`config.mk`:
```
export PLATFORM = asap7
export DESIGN_NAME = mbist_march_y_ctrl
export DESIGN_NICKNAME = d
export VERILOG_FILES = /design/src/rtl/mbist_pkg.sv /design/src/rtl/mbist_addr_gen.sv /design/src/rtl/mbist_march_y_ctrl.sv
export SDC_FILE = /design/constraint.sdc
export NUM_CORES = 1
export LEC_CHECK = 0
export ABC_AREA = 1
export BUFFER_PORTS_ARGS = -buffer_cell BUFx2_ASAP7_75t_R
export CAP_MARGIN = 10
export CORE_ASPECT_RATIO = 0.8
export CORE_MARGIN = 2
export CORE_UTILIZATION = 40
export CORNER = BC
export DETAILED_ROUTE_END_ITERATION = 10
export GPL_TIMING_DRIVEN = 0
export PLACE_DENSITY = 0.71
export SYNTH_ARGS = -nofsm -noshare
export SYNTH_HDL_FRONTEND = slang
export SYNTH_HIERARCHICAL = 1
export SYNTH_MINIMUM_KEEP_SIZE = 0
export SYNTH_SLANG_ARGS = --single-unit
export TNS_END_PERCENT = 50
```
`constraint.sdc`:
```
# times in ps, capacitances in fF
create_clock -name clk -period 258 [get_ports clk]
set_clock_uncertainty 5 [all_clocks]
set_input_delay 25.8 -clock clk [delete_from_list [all_inputs] [get_ports clk]]
set_output_delay 25.8 -clock clk [all_outputs]
set_load 1 [all_outputs]
```
`src/rtl/mbist_pkg.sv`:
```
// Shared types and constants for the March Y MBIST controller.
// States, op-index encodings and per-element op counts.
package mbist_pkg;

  typedef enum logic [2:0] {
    IDLE,
    M0,
    M1,
    M2,
    M3,
    FLUSH,
    DONE
  } state_t;

  localparam logic [1:0] OP_0 = 2'd0;
  localparam logic [1:0] OP_1 = 2'd1;
  localparam logic [1:0] OP_2 = 2'd2;

  localparam int unsigned M0_OPS = 16;
  localparam int unsigned M1_OPS = 48;
  localparam int unsigned M2_OPS = 48;
  localparam int unsigned M3_OPS = 16;

  localparam int unsigned TOTAL_OPS =
    M0_OPS + M1_OPS + M2_OPS + M3_OPS;

endpackage

```
`src/rtl/mbist_addr_gen.sv`:
```
// Up/down address counter for the march elements.
// load presets to all-zeros or all-ones; tc flags the end address.
module mbist_addr_gen #(
  parameter int AWIDTH = 4
) (
  input  logic              clk,
  input  logic              rst,
  input  logic              load,
  input  logic              ld_hi,
  input  logic              en,
  input  logic              dir,
  output logic [AWIDTH-1:0] addr,
  output logic              tc
);

  // counter: load wins over count; dir=1 counts down
  always_ff @(posedge clk) begin
    if (rst) begin
      addr <= '0;
    end else if (load) begin
      addr <= ld_hi ? '1 : '0;
    end else if (en) begin
      addr <= dir ? addr - 1'b1 : addr + 1'b1;
    end
  end

  assign tc = dir ? (addr == '0) : (addr == '1);

endmodule

```
`src/rtl/mbist_march_y_ctrl.sv`:
```
// March Y MBIST controller: sequences the memory ports and checks reads.
// Define MBIST_DIAG_EN to keep first-fail capture and the mismatch count.
module mbist_march_y_ctrl
  import mbist_pkg::*;
#(
  parameter int              AWIDTH  = 4,
  parameter int              DWIDTH  = 8,
  parameter logic [DWIDTH-1:0] DATA_BG = 8'hFF
) (
  input  logic              clk,
  input  logic              rst,
  input  logic              start,
  output logic              busy,
  output logic              done,
  output logic              fail,
  output logic [AWIDTH-1:0] fail_addr,
  output logic [DWIDTH-1:0] fail_exp,
  output logic [DWIDTH-1:0] fail_act,
  output logic [7:0]        fail_cnt,
  output logic [AWIDTH-1:0] mem_ca,
  output logic              mem_we,
  output logic [DWIDTH-1:0] mem_datain,
  output logic              mem_re,
  input  logic [DWIDTH-1:0] mem_dataout
);

  state_t              state_q, state_d;
  logic [1:0]          op_q, op_d;
  logic                ag_load, ag_hi, ag_en, ag_dir;
  logic [AWIDTH-1:0]   addr;
  logic                tc;
  logic                start_ok;
  logic [DWIDTH-1:0]   exp_d, exp_q;
  logic                rd_q;
  logic                mism;
  logic                fail_q;

  assign start_ok = start &&
    (state_q == IDLE || state_q == DONE);

  mbist_addr_gen #(.AWIDTH(AWIDTH)) u_addr (
    .clk   (clk),
    .rst   (rst),
    .load  (ag_load),
    .ld_hi (ag_hi),
    .en    (ag_en),
    .dir   (ag_dir),
    .addr  (addr),
    .tc    (tc)
  );

  // state and op-index registers
  always_ff @(posedge clk) begin
    if (rst) begin
      state_q <= IDLE;
      op_q    <= OP_0;
    end else begin
      state_q <= state_d;
      op_q    <= op_d;
    end
  end

  // next state, op stepping and address counter control
  always_comb begin
    state_d = state_q;
    op_d    = op_q;
    ag_load = 1'b0;
    ag_hi   = 1'b0;
    ag_en   = 1'b0;
    ag_dir  = (state_q == M2);
    unique case (state_q)
      IDLE, DONE: begin
        if (start) begin
          state_d = M0;
          op_d    = OP_0;
          ag_load = 1'b1;
        end
      end
      M0: begin
        if (tc) begin
          state_d = M1;
          ag_load = 1'b1;
        end else begin
          ag_en = 1'b1;
        end
      end
      M1: begin
        if (op_q == OP_2) begin
          op_d = OP_0;
          if (tc) begin
            state_d = M2;
            ag_load = 1'b1;
            ag_hi   = 1'b1;
          end else begin
            ag_en = 1'b1;
          end
        end else begin
          op_d = op_q + 2'd1;
        end
      end
      M2: begin
        if (op_q == OP_2) begin
          op_d = OP_0;
          if (tc) begin
            state_d = M3;
            ag_load = 1'b1;
          end else begin
            ag_en = 1'b1;
          end
        end else begin
          op_d = op_q + 2'd1;
        end
      end
      M3: begin
        if (tc) begin
          state_d = FLUSH;
          ag_load = 1'b1;
        end else begin
          ag_en = 1'b1;
        end
      end
      FLUSH: state_d = DONE;
      default: state_d = IDLE;
    endcase
  end

  // memory port and expected-data decode from registered state
  always_comb begin
    mem_we     = 1'b0;
    mem_re     = 1'b0;
    mem_datain = '0;
    exp_d      = '0;
    unique case (1'b1)
      (state_q == M0): begin
        mem_we = 1'b1;
      end
      (state_q == M1): begin
        if (op_q == OP_1) begin
          mem_we     = 1'b1;
          mem_datain = DATA_BG;
        end else begin
          mem_re = 1'b1;
          exp_d  = (op_q == OP_0) ? '0 : DATA_BG;
        end
      end
      (state_q == M2): begin
        if (op_q == OP_1) begin
          mem_we = 1'b1;
        end else begin
          mem_re = 1'b1;
          exp_d  = (op_q == OP_0) ? DATA_BG : '0;
        end
      end
      (state_q == M3): begin
        mem_re = 1'b1;
      end
      default: ;
    endcase
  end

  assign mem_ca = addr;
  assign busy   = state_q inside {M0, M1, M2, M3, FLUSH};
  assign done   = (state_q == DONE);

  // remember each read's expected value for next-cycle compare
  always_ff @(posedge clk) begin
    if (rst) begin
      rd_q  <= 1'b0;
      exp_q <= '0;
    end else begin
      rd_q  <= mem_re;
      exp_q <= exp_d;
    end
  end

  assign mism = rd_q && (mem_dataout != exp_q);

  // sticky fail flag, cleared by an accepted start
  always_ff @(posedge clk) begin
    if (rst) begin
      fail_q <= 1'b0;
    end else if (start_ok) begin
      fail_q <= 1'b0;
    end else if (mism) begin
      fail_q <= 1'b1;
    end
  end

  assign fail = fail_q;

`ifdef MBIST_DIAG_EN
  logic [AWIDTH-1:0] raddr_q;
  logic [AWIDTH-1:0] faddr_q;
  logic [DWIDTH-1:0] fexp_q, fact_q;
  logic [7:0]        fcnt_q;

  // address of the read under compare
  always_ff @(posedge clk) begin
    if (rst) begin
      raddr_q <= '0;
    end else if (mem_re) begin
      raddr_q <= addr;
    end
  end

  // first-fail capture and saturating mismatch count
  always_ff @(posedge clk) begin
    if (rst) begin
      faddr_q <= '0;
      fexp_q  <= '0;
      fact_q  <= '0;
      fcnt_q  <= '0;
    end else if (start_ok) begin
      faddr_q <= '0;
      fexp_q  <= '0;
      fact_q  <= '0;
      fcnt_q  <= '0;
    end else if (mism) begin
      if (!fail_q) begin
        faddr_q <= raddr_q;
        fexp_q  <= exp_q;
        fact_q  <= mem_dataout;
      end
      if (fcnt_q != 8'hFF) begin
        fcnt_q <= fcnt_q + 8'd1;
      end
    end
  end

  assign fail_addr = faddr_q;
  assign fail_exp  = fexp_q;
  assign fail_act  = fact_q;
  assign fail_cnt  = fcnt_q;
`else
  assign fail_addr = '0;
  assign fail_exp  = '0;
  assign fail_act  = '0;
  assign fail_cnt  = '0;
`endif

endmodule

```
==> results.cfg, run 1 <==
[job]
drv_cap = 0

[clock_network]
htree_levels = 1
numClockSinks = 12
clkLatencyLatePin_ps = 31
cts-root-buf = BUFx2
cts_buffers = 3
clock_path_buffers = 2
tritoncts = done
clkTransAtPathRegs_ps = 18

[logic_synthesis]
synth_commonest_cells = BUFx2 (36), INVx1 (22), NOR2x1 (15), DFFHQNx1 (12), AOI21x1 (11)
yosysTopAreaCell = DFFHQNx1
synth.area.top_cells = DFFHQNx1 (20%), BUFx2 (15%), NOR2x1 (7.5%), AOI21x1 (7.4%), INVx1 (5.5%)
syn_inst = 164
synth.most_common_cell = BUFx2
synth.top_cell.area_share = 0.201
synthesis.area_um2 = 17.4
synth_seq_area_share = 0.201
async_flop_share = 0
ys_ff_latch = 12
synth.distinct_cells = 31
synthFlopType = DFFHQNx1
yosysWarnings = 33
avgSynthCellArea_um2 = 0.106

[sta]
rsz0062_at_grt = yes
min_period_ps = 254
slew_violations = 0
worst_pin_slew_ps = 46.2
fin_crit_sh = 0.984
slew_headroom = 0.856
finalHoldViolations = 0
timing.fmax_mhz = 3940
whs_ps = 7.75
fin_ws_ps = 4.04
setup_viol = 0
fin_setup_tns_ps = 0

[placed_design]
place_ws_ps = -25.1
gp_congestion = 0.524
hpwl_um = 326
port_buffers = 27

[setup_path]
cp-end-kind = flip-flop
path_class = reg -> reg
reg2reg_setup_slack_ps = 4
start_kind = flip-flop
r2r_cells = 12
crit_fanout = 5
cp_data_arrival_time_ps = 278
required_ps = 282

[route]
firstDrtPassIters = 2
route.vias.total = 1370
route.detailed.drc = 0
drt_iter0_drc = 11
wl_per_cell_um = 1.36
drt_wl_total_um = 376
final_antenna_net_count = 0
via_per_inst = 4.95

[finish]
drive_above_1_share = 0.468
diodes = 0
final_nets = 248
area_growth_pct = 34.7
fillers = 241

[pwr]
power-per-cell-area_mw_per_mm2 = 19200
vdd_drop_max_uv = 5230
total_leakage_power_uw = 0.0159

[global_routing]
track_usage = 0.0417
grt_pass1_vias = 1253
grt_overflow_total = 0
grt_max_degree = 9
grt_pass1_wl_um = 595

[min_path]
min_path_cells = 3
hp-class = in -> reg

[floorplanning]
die_h_um = 9.90
core_um2 = 41.3
start_util = 0.421
num_rows = 21
io_pins = 56
dieArea_um2 = 113
die_x_um = 11.4

[status]
status = finished clean
## area by class of cell
class	instances	area [um2]	share of cell area
Tie cell	28	1.22	0.0523
Buffer	39	3.06	0.131
Sequential cell	12	3.50	0.149
Inverter	29	1.59	0.0678
Multi-Input combinational cell	83	9.40	0.401
Clock buffer	4	0.335	0.0143
Timing Repair Buffer	40	3.09	0.132
Tap cell	42	1.22	0.0523
## power breakdown
group / switching (uW) / internal [uW] / total [uW]
clock network: 25.2 / 25.0 / 50.2
logic: 162 / 135 / 298
registers: 10.1 / 92.8 / 103
## metal layers
metal  up-vias  GRT usage  routed length (um)
M4          31     0.0317                  56
M6           0          0                   0
M5           0     0.0208                  34
M2         657     0.0841                 134
M7           -          0                   0
M3          96     0.0709                 151
M1         586          -                   -
## metrics by stage
step	cell area, um2	std cells	total power (uW)	util
after floorplan	18.7	191	334	-
after global placement	21.9	260	368	0.529
after detailed placement	21.9	260	370	0.529
after CTS	22.4	267	422	0.543
after global routing	23.4	277	470	0.567
final	23.4	277	451	0.567
## critical path: stages (launching register included)
cell	delay (ps)
DFFHQNx1	40
BUFx12	20
INVx8	6
NAND2x2	11
NOR2x2	12
AND2x4	18
AO32x1	25
AND3x1	15
AO221x1	29
AND2x4	20
AO21x1	16
AO21x1	17
AND2x4	14
## placed cells by master, fill, tap and decap left out, types with 2 or more instances in the layout
cell | synthesis | final
BUFx2 | 36 | 67
TIELOx1 | 1 | 28
INVx1 | 22 | 22
BUFx3 | 1 | 13
NOR2x1 | 15 | 13
DFFHQNx1 | 12 | 12
AOI21x1 | 11 | 11
NAND2x1 | 9 | 9
AO21x1 | 8 | 8
AND2x2 | 9 | 7
OAI21x1 | 6 | 6
NOR2x2 | 2 | 4
AND3x1 | 4 | 4
NAND2x2 | 3 | 3
AO32x1 | 3 | 3
INVx2 | 3 | 3
AND2x4 | 1 | 3
BUFx4f | 1 | 2
INVx8 | 2 | 2
AND4x1 | 2 | 2
AOI221x1 | 2 | 2
XOR2x1 | 2 | 2
## path summary, 6_finish.rpt
path                     to       start
min reg2reg            fail        fail
max reg2reg  u_addr/addr[2]  state_q[1]
max          u_addr/addr[2]  state_q[1]
min          u_addr/addr[3]         rst
## logic make-up (layout without fill, tap and decap cells)
group,after synthesis,in the layout,synth area share
AOI/OAI and AO/OA,33,33,0.221
and+or+nand+nor,46,46,0.265
buffers and inverters,68,112,0.269
other,1,28,0.00251
adders and majority gates,1,1,0.0117
DFF,12,12,0.201
xor gates and xnor gates,3,3,0.0293
## sequential cells by signal, summed over array words and instances (netlist names)
register / count
u_addr/addr: 4
op_q: 2
exp_q: 1
state_q: 3
rd_q: 1
fail: 1
## repair_timing
action	CTS	global route
resized for setup	0	2
setup buffers	2	10
setup endpoints to repair	4	3
hold endpoints to repair	1	0
pin swaps	2	7
hold buffers	1	0
Note: power is estimated with default switching activity, not from simulation.
==> run 2, diff against run 1 <==
CORE_MARGIN = default   (was 2)
==> run 2 against run 1 <==
Cell count unchanged; first-iteration DRC count decreased by 55%; die area decreased by 34%; worst hold slack got worse by 0.19 ps; sequential power about the same; critical path type unchanged.
==> results.cfg, run 2 (same netlist as run 1, synthesis figures left out) <==
[status]
status = finished clean

[route]
via_per_inst = 4.96
routedLengthm2_um = 120
firstDrtPassIters = 2
drt_iter0_drc = 5
wl_per_cell_um = 1.17
final_antenna_net_count = 0
m3_length_um = 138
wl_m4_um = 37
drt_wl_total_um = 323
route.detailed.drc = 0
route.vias.total = 1373

[setup_path]
r2r_cells = 12
path_class = reg -> reg
required_ps = 282
cp_data_arrival_time_ps = 280
crit_fanout = 5
start_kind = flip-flop
cp-end-kind = flip-flop

[clock_network]
htree_levels = 1
clkLatencyLatePin_ps = 31
cts_buffers = 3
cts-root-buf = BUFx2
clock_path_buffers = 2
clkTransAtPathRegs_ps = 18
tritoncts = done
numClockSinks = 12

[placed_design]
placed_area_um2 = 21.9
dp.cells = 260
hpwl_um = 263
gp_congestion = 0.510
port_buffers = 27

[finish]
largest_reg_flops = 4
diodes = 0
reg.largest.list = u_addr/addr (4), state_q (3), op_q (2)
area_growth_pct = 34.7
final_area_um2 = 23.4
mostFrequentLayoutCells = BUFx2 (67), TIELOx1 (28), INVx1 (22)
layout_commonest_cell = BUFx2
final_nets = 248
drive_above_1_share = 0.468
instances_no_fill = 277
largest-register = u_addr/addr

[pwr]
p_int_uw = 253
total_leakage_power_uw = 0.0160
vdd_drop_max_uv = 5720
switching_share = 0.438
p_comb_frac = 0.659
pwr-share-clk = 0.113
switching_power_uw = 198
power-per-cell-area_mw_per_mm2 = 19200
seq_power_share = 0.228

[floorplanning]
num_rows = 21
io_pins = 56
die_h_um = 7.90
die_x_um = 9.37
start_util = 0.418
dieArea_um2 = 74.0
core_um2 = 41.6

[sta]
rsz0062_at_grt = yes
fin_crit_sh = 0.990
min_period_ps = 256
slew_headroom = 0.853
worst_pin_slew_ps = 47.2
timing.fmax_mhz = 3910
slew_violations = 0
finalHoldViolations = 0
setup_viol = 0

[job]
drv_cap = 0

[min_path]
min_path_cells = 3
hp-class = in -> reg

[global_routing]
grt_max_degree = 9
grt_pass1_vias = 1225
grt_overflow_total = 0
track_usage = 0.0533
grt_pass1_wl_um = 505
run 2: cell counts in the layout (fill, tap and decap cells not counted):
No cell type changed its count.
run 2: layout make-up:
class / count / area [um2]
Timing Repair Buffer: 40 / 3.09
Fill cell: 236 / 18.2
Tie cell: 28 / 1.22
Buffer: 39 / 3.06
Inverter: 29 / 1.59
Multi-Input combinational cell: 83 / 9.40
Clock buffer: 4 / 0.335
Sequential cell: 12 / 3.50
Tap cell: 42 / 1.22
run 2: worst paths after layout:
check                    to  startpoint  slack [ps]
min          u_addr/addr[3]         rst           8
max reg2reg  u_addr/addr[2]  state_q[1]           2
max          u_addr/addr[2]  state_q[1]           2
min reg2reg            fail        fail          31
run 2: routing by layer:
| layer | part of all wire | up-vias | GRT usage |
|---|---|---|---|
| M3 | 0.43 | 84 | 0.0941 |
| M5 | 0.080 | 0 | 0.0233 |
| M7 | 0 | - | 0 |
| M6 | 0 | 0 | 0 |
| M2 | 0.37 | 672 | 0.116 |
| M1 | - | 585 | - |
| M4 | 0.11 | 32 | 0.0293 |
run 2: timing repair:
| action | CTS | global route |
|---|---|---|
| setup buffers | 2 | 10 |
| pin swaps | 2 | 5 |
| hold buffers | 1 | 0 |
| hold endpoints to repair | 1 | 0 |
| endpoints found under the setup margin | 4 | 3 |
| gates cloned | 0 | 0 |
| resized for setup | 0 | 2 |
run 2: power groups by stage:
stage | Clock, uW | Combinational [uW] | Sequential [uW]
4_1_cts | 51.4 | 267 | 103
6_report | 50.8 | 297 | 103
5_1_grt | 53.6 | 310 | 104
3_3_place_gp | 0 | 262 | 106
3_5_place_dp | 0 | 262 | 106
2_1_floorplan | 0 | 229 | 105
run 2: critical path, stage by stage, from the launching register on:
cell and delay (ps):
DFFHQNx1 40, BUFx12 21, INVx8 6, NAND2x2 11
NOR2x2 12, AND2x4 17, AO32x1 25, AND3x1 15
AO221x1 29, AND2x4 20, AO21x1 16, AO21x1 18
AND2x4 15
run 2: metrics by stage:
stage | power, uW | utilization | hold slack, ps | setup slack, ps | setup TNS [ps]
detailed placement | 368 | 0.525 | 31.4 | -24.9 | -84.7
CTS | 422 | 0.539 | 7.31 | 2.15 | 0
finish | 451 | 0.563 | 7.56 | 2.47 | 0
global route | 467 | 0.563 | 7.95 | -2.26 | -3.31
floorplan | 334 | - | 15.5 | -10.3 | -30.1
global placement | 367 | 0.525 | 31.4 | -26.5 | -89.7
==> run 3, diff against run 2 <==
CORE_UTILIZATION = 45   (was 40)
PLACE_DENSITY = 0.78   (was 0.71)
==> run 3 against run 2 <==
Design area rose by 0.12%; worst hold slack got worse by 0.70 ps; worst setup slack got worse by 0.33 ps; combinational power barely moved; critical endpoint unchanged; non-clock buffer count rose by 1; cell count fell by 0.36%; utilization rose by 6.6 points; power fell by 0.12%; die area fell by 8.6%; register-to-register slack barely moved; global-route usage rose by 0.40 points.
==> results.cfg, run 3 (same netlist as run 1, synthesis figures left out) <==
[status]
status = finished clean

[sta]
slew_headroom = 0.857
timing.fmax_mhz = 3910
worst_pin_slew_ps = 45.8
rsz0062_at_grt = yes
finalHoldViolations = 0
setup_viol = 0
fin_crit_sh = 0.992
whs_ps = 6.86
min_period_ps = 256
slew_violations = 0

[route]
firstDrtPassIters = 2
wl_m4_um = 47
m3_length_um = 120
drt_wl_total_um = 307
route.vias.total = 1364
wl_per_cell_um = 1.11
final_antenna_net_count = 0
drt_iter0_drc = 28
top_layer = M5
via_per_inst = 4.94
route.detailed.drc = 0
routedLengthm2_um = 111

[finish]
area_growth_pct = 34.9
drive_above_1_share = 0.470
reg.largest.list = u_addr/addr (4), state_q (3), op_q (2)
fillers = 223
final_nets = 249
diodes = 0
final_area_um2 = 23.5
mostFrequentLayoutCells = BUFx2 (67), TIELOx1 (28), INVx1 (22)
largest_reg_flops = 4
largest-register = u_addr/addr
layout_commonest_cell = BUFx2

[setup_path]
cp-end-kind = flip-flop
r2r_cells = 12
critPathBufInv = 2
cp_data_arrival_time_ps = 281
worst_path_most_repeated_cell = AND2x4
crit_fanout = 5
crit_cells = 12
start_kind = flip-flop
slowest_stage = DFFHQNx1
path_class = reg -> reg
slowest_delay_ps = 40
path_cells = BUFx12 -> INVx8 -> NAND2x2 -> NOR2x2 -> AND2x4 -> AO32x1 -> AND3x1 -> AO221x1 -> AND2x4 -> AO21x1 -> AO21x1 -> AND2x4
crit_family = simple AND/OR/NAND/NOR gates
required_ps = 283

[global_routing]
track_usage = 0.0573
grt_overflow_total = 0
grt_pass1_vias = 1244
grt_max_degree = 9
grt_pass1_wl_um = 491

[pwr]
switching_power_uw = 196
seq_power_share = 0.228
switching_share = 0.436
power-per-cell-area_mw_per_mm2 = 19200
p_comb_frac = 0.660
p_int_uw = 254
total_leakage_power_uw = 0.0160
pwr-share-clk = 0.112
vdd_drop_max_uv = 5330

[floorplanning]
core_um2 = 37.3
io_pins = 56
die_x_um = 8.95
start_util = 0.466
num_rows = 20
dieArea_um2 = 67.7
die_h_um = 7.56

[min_path]
min_path_cells = 3
hp-class = in -> reg

[clock_network]
tritoncts = done
clock_path_buffers = 2
htree_levels = 1
numClockSinks = 12
cts_buffers = 3
cts-root-buf = BUFx2
clkLatencyLatePin_ps = 31
clkTransAtPathRegs_ps = 18

[placed_design]
port_buffers = 27
gp_congestion = 0.498
hpwl_um = 266
placed_area_um2 = 21.8

[job]
drv_cap = 0
[run 3: final timing paths]
check                         to  slack, ps  startpoint
setup / recovery  u_addr/addr[2]          2  state_q[1]
setup reg to reg  u_addr/addr[2]          2  state_q[1]
hold reg to reg             fail         31        fail
hold / removal    u_addr/addr[3]          7         rst
[run 3: power by group through the flow]
stage               Combinational [uW]  Sequential [uW]  Clock [uW]
floorplan                          229              105           0
global route                       310              103        54.0
global placement                   261              106           0
CTS                                269              103        51.3
finish                             297              103        50.6
detailed placement                 263              106           0
[run 3: worst reg2reg max path: stages (launching register included)]
cell	delay (ps)
DFFHQNx1	40
BUFx12	20
INVx8	7
NAND2x2	11
NOR2x2	14
AND2x4	18
AO32x1	27
AND3x1	15
AO221x1	29
AND2x4	20
AO21x1	16
AO21x1	18
AND2x4	15
[run 3: area by class of cell]
type / count / area, um2 / area share
flip-flops and latches: 12 / 3.50 / 0.149
plain buffers: 39 / 3.06 / 0.131
tie cells: 28 / 1.22 / 0.0522
clock buffers: 4 / 0.335 / 0.0143
repair buffers: 41 / 3.18 / 0.135
inverters: 29 / 1.59 / 0.0677
multi-input cells: 83 / 9.40 / 0.401
well taps: 40 / 1.17 / 0.0497
[run 3: metrics by stage]
step                      worst slack [ps]  utilization  setup TNS, ps  std cells  power [uW]
after floorplan                      -10.3            -          -30.1        191         334
after global placement               -26.3        0.584          -88.9        258         367
after detailed placement             -26.1        0.584          -88.5        258         368
after CTS                           0.0491        0.605              0        266         423
after global routing                 -5.33        0.629          -9.08        276         467
final                                 2.14        0.629              0        276         450
[run 3: layer usage]
metal / up-vias / global-route usage
M1: 587 / -
M2: 649 / 0.126
M3: 94 / 0.0915
M4: 34 / 0.0377
M5: 0 / 0.0319
M6: 0 / 0
M7: - / 0
[run 3: what timing repair did]
item	4_1_cts	5_1_grt
endpoints found under the setup margin	4	3
gates resized for setup	2	0
hold endpoints to repair	1	0
hold buffers	1	0
setup buffers	3	10
pin swaps	3	5
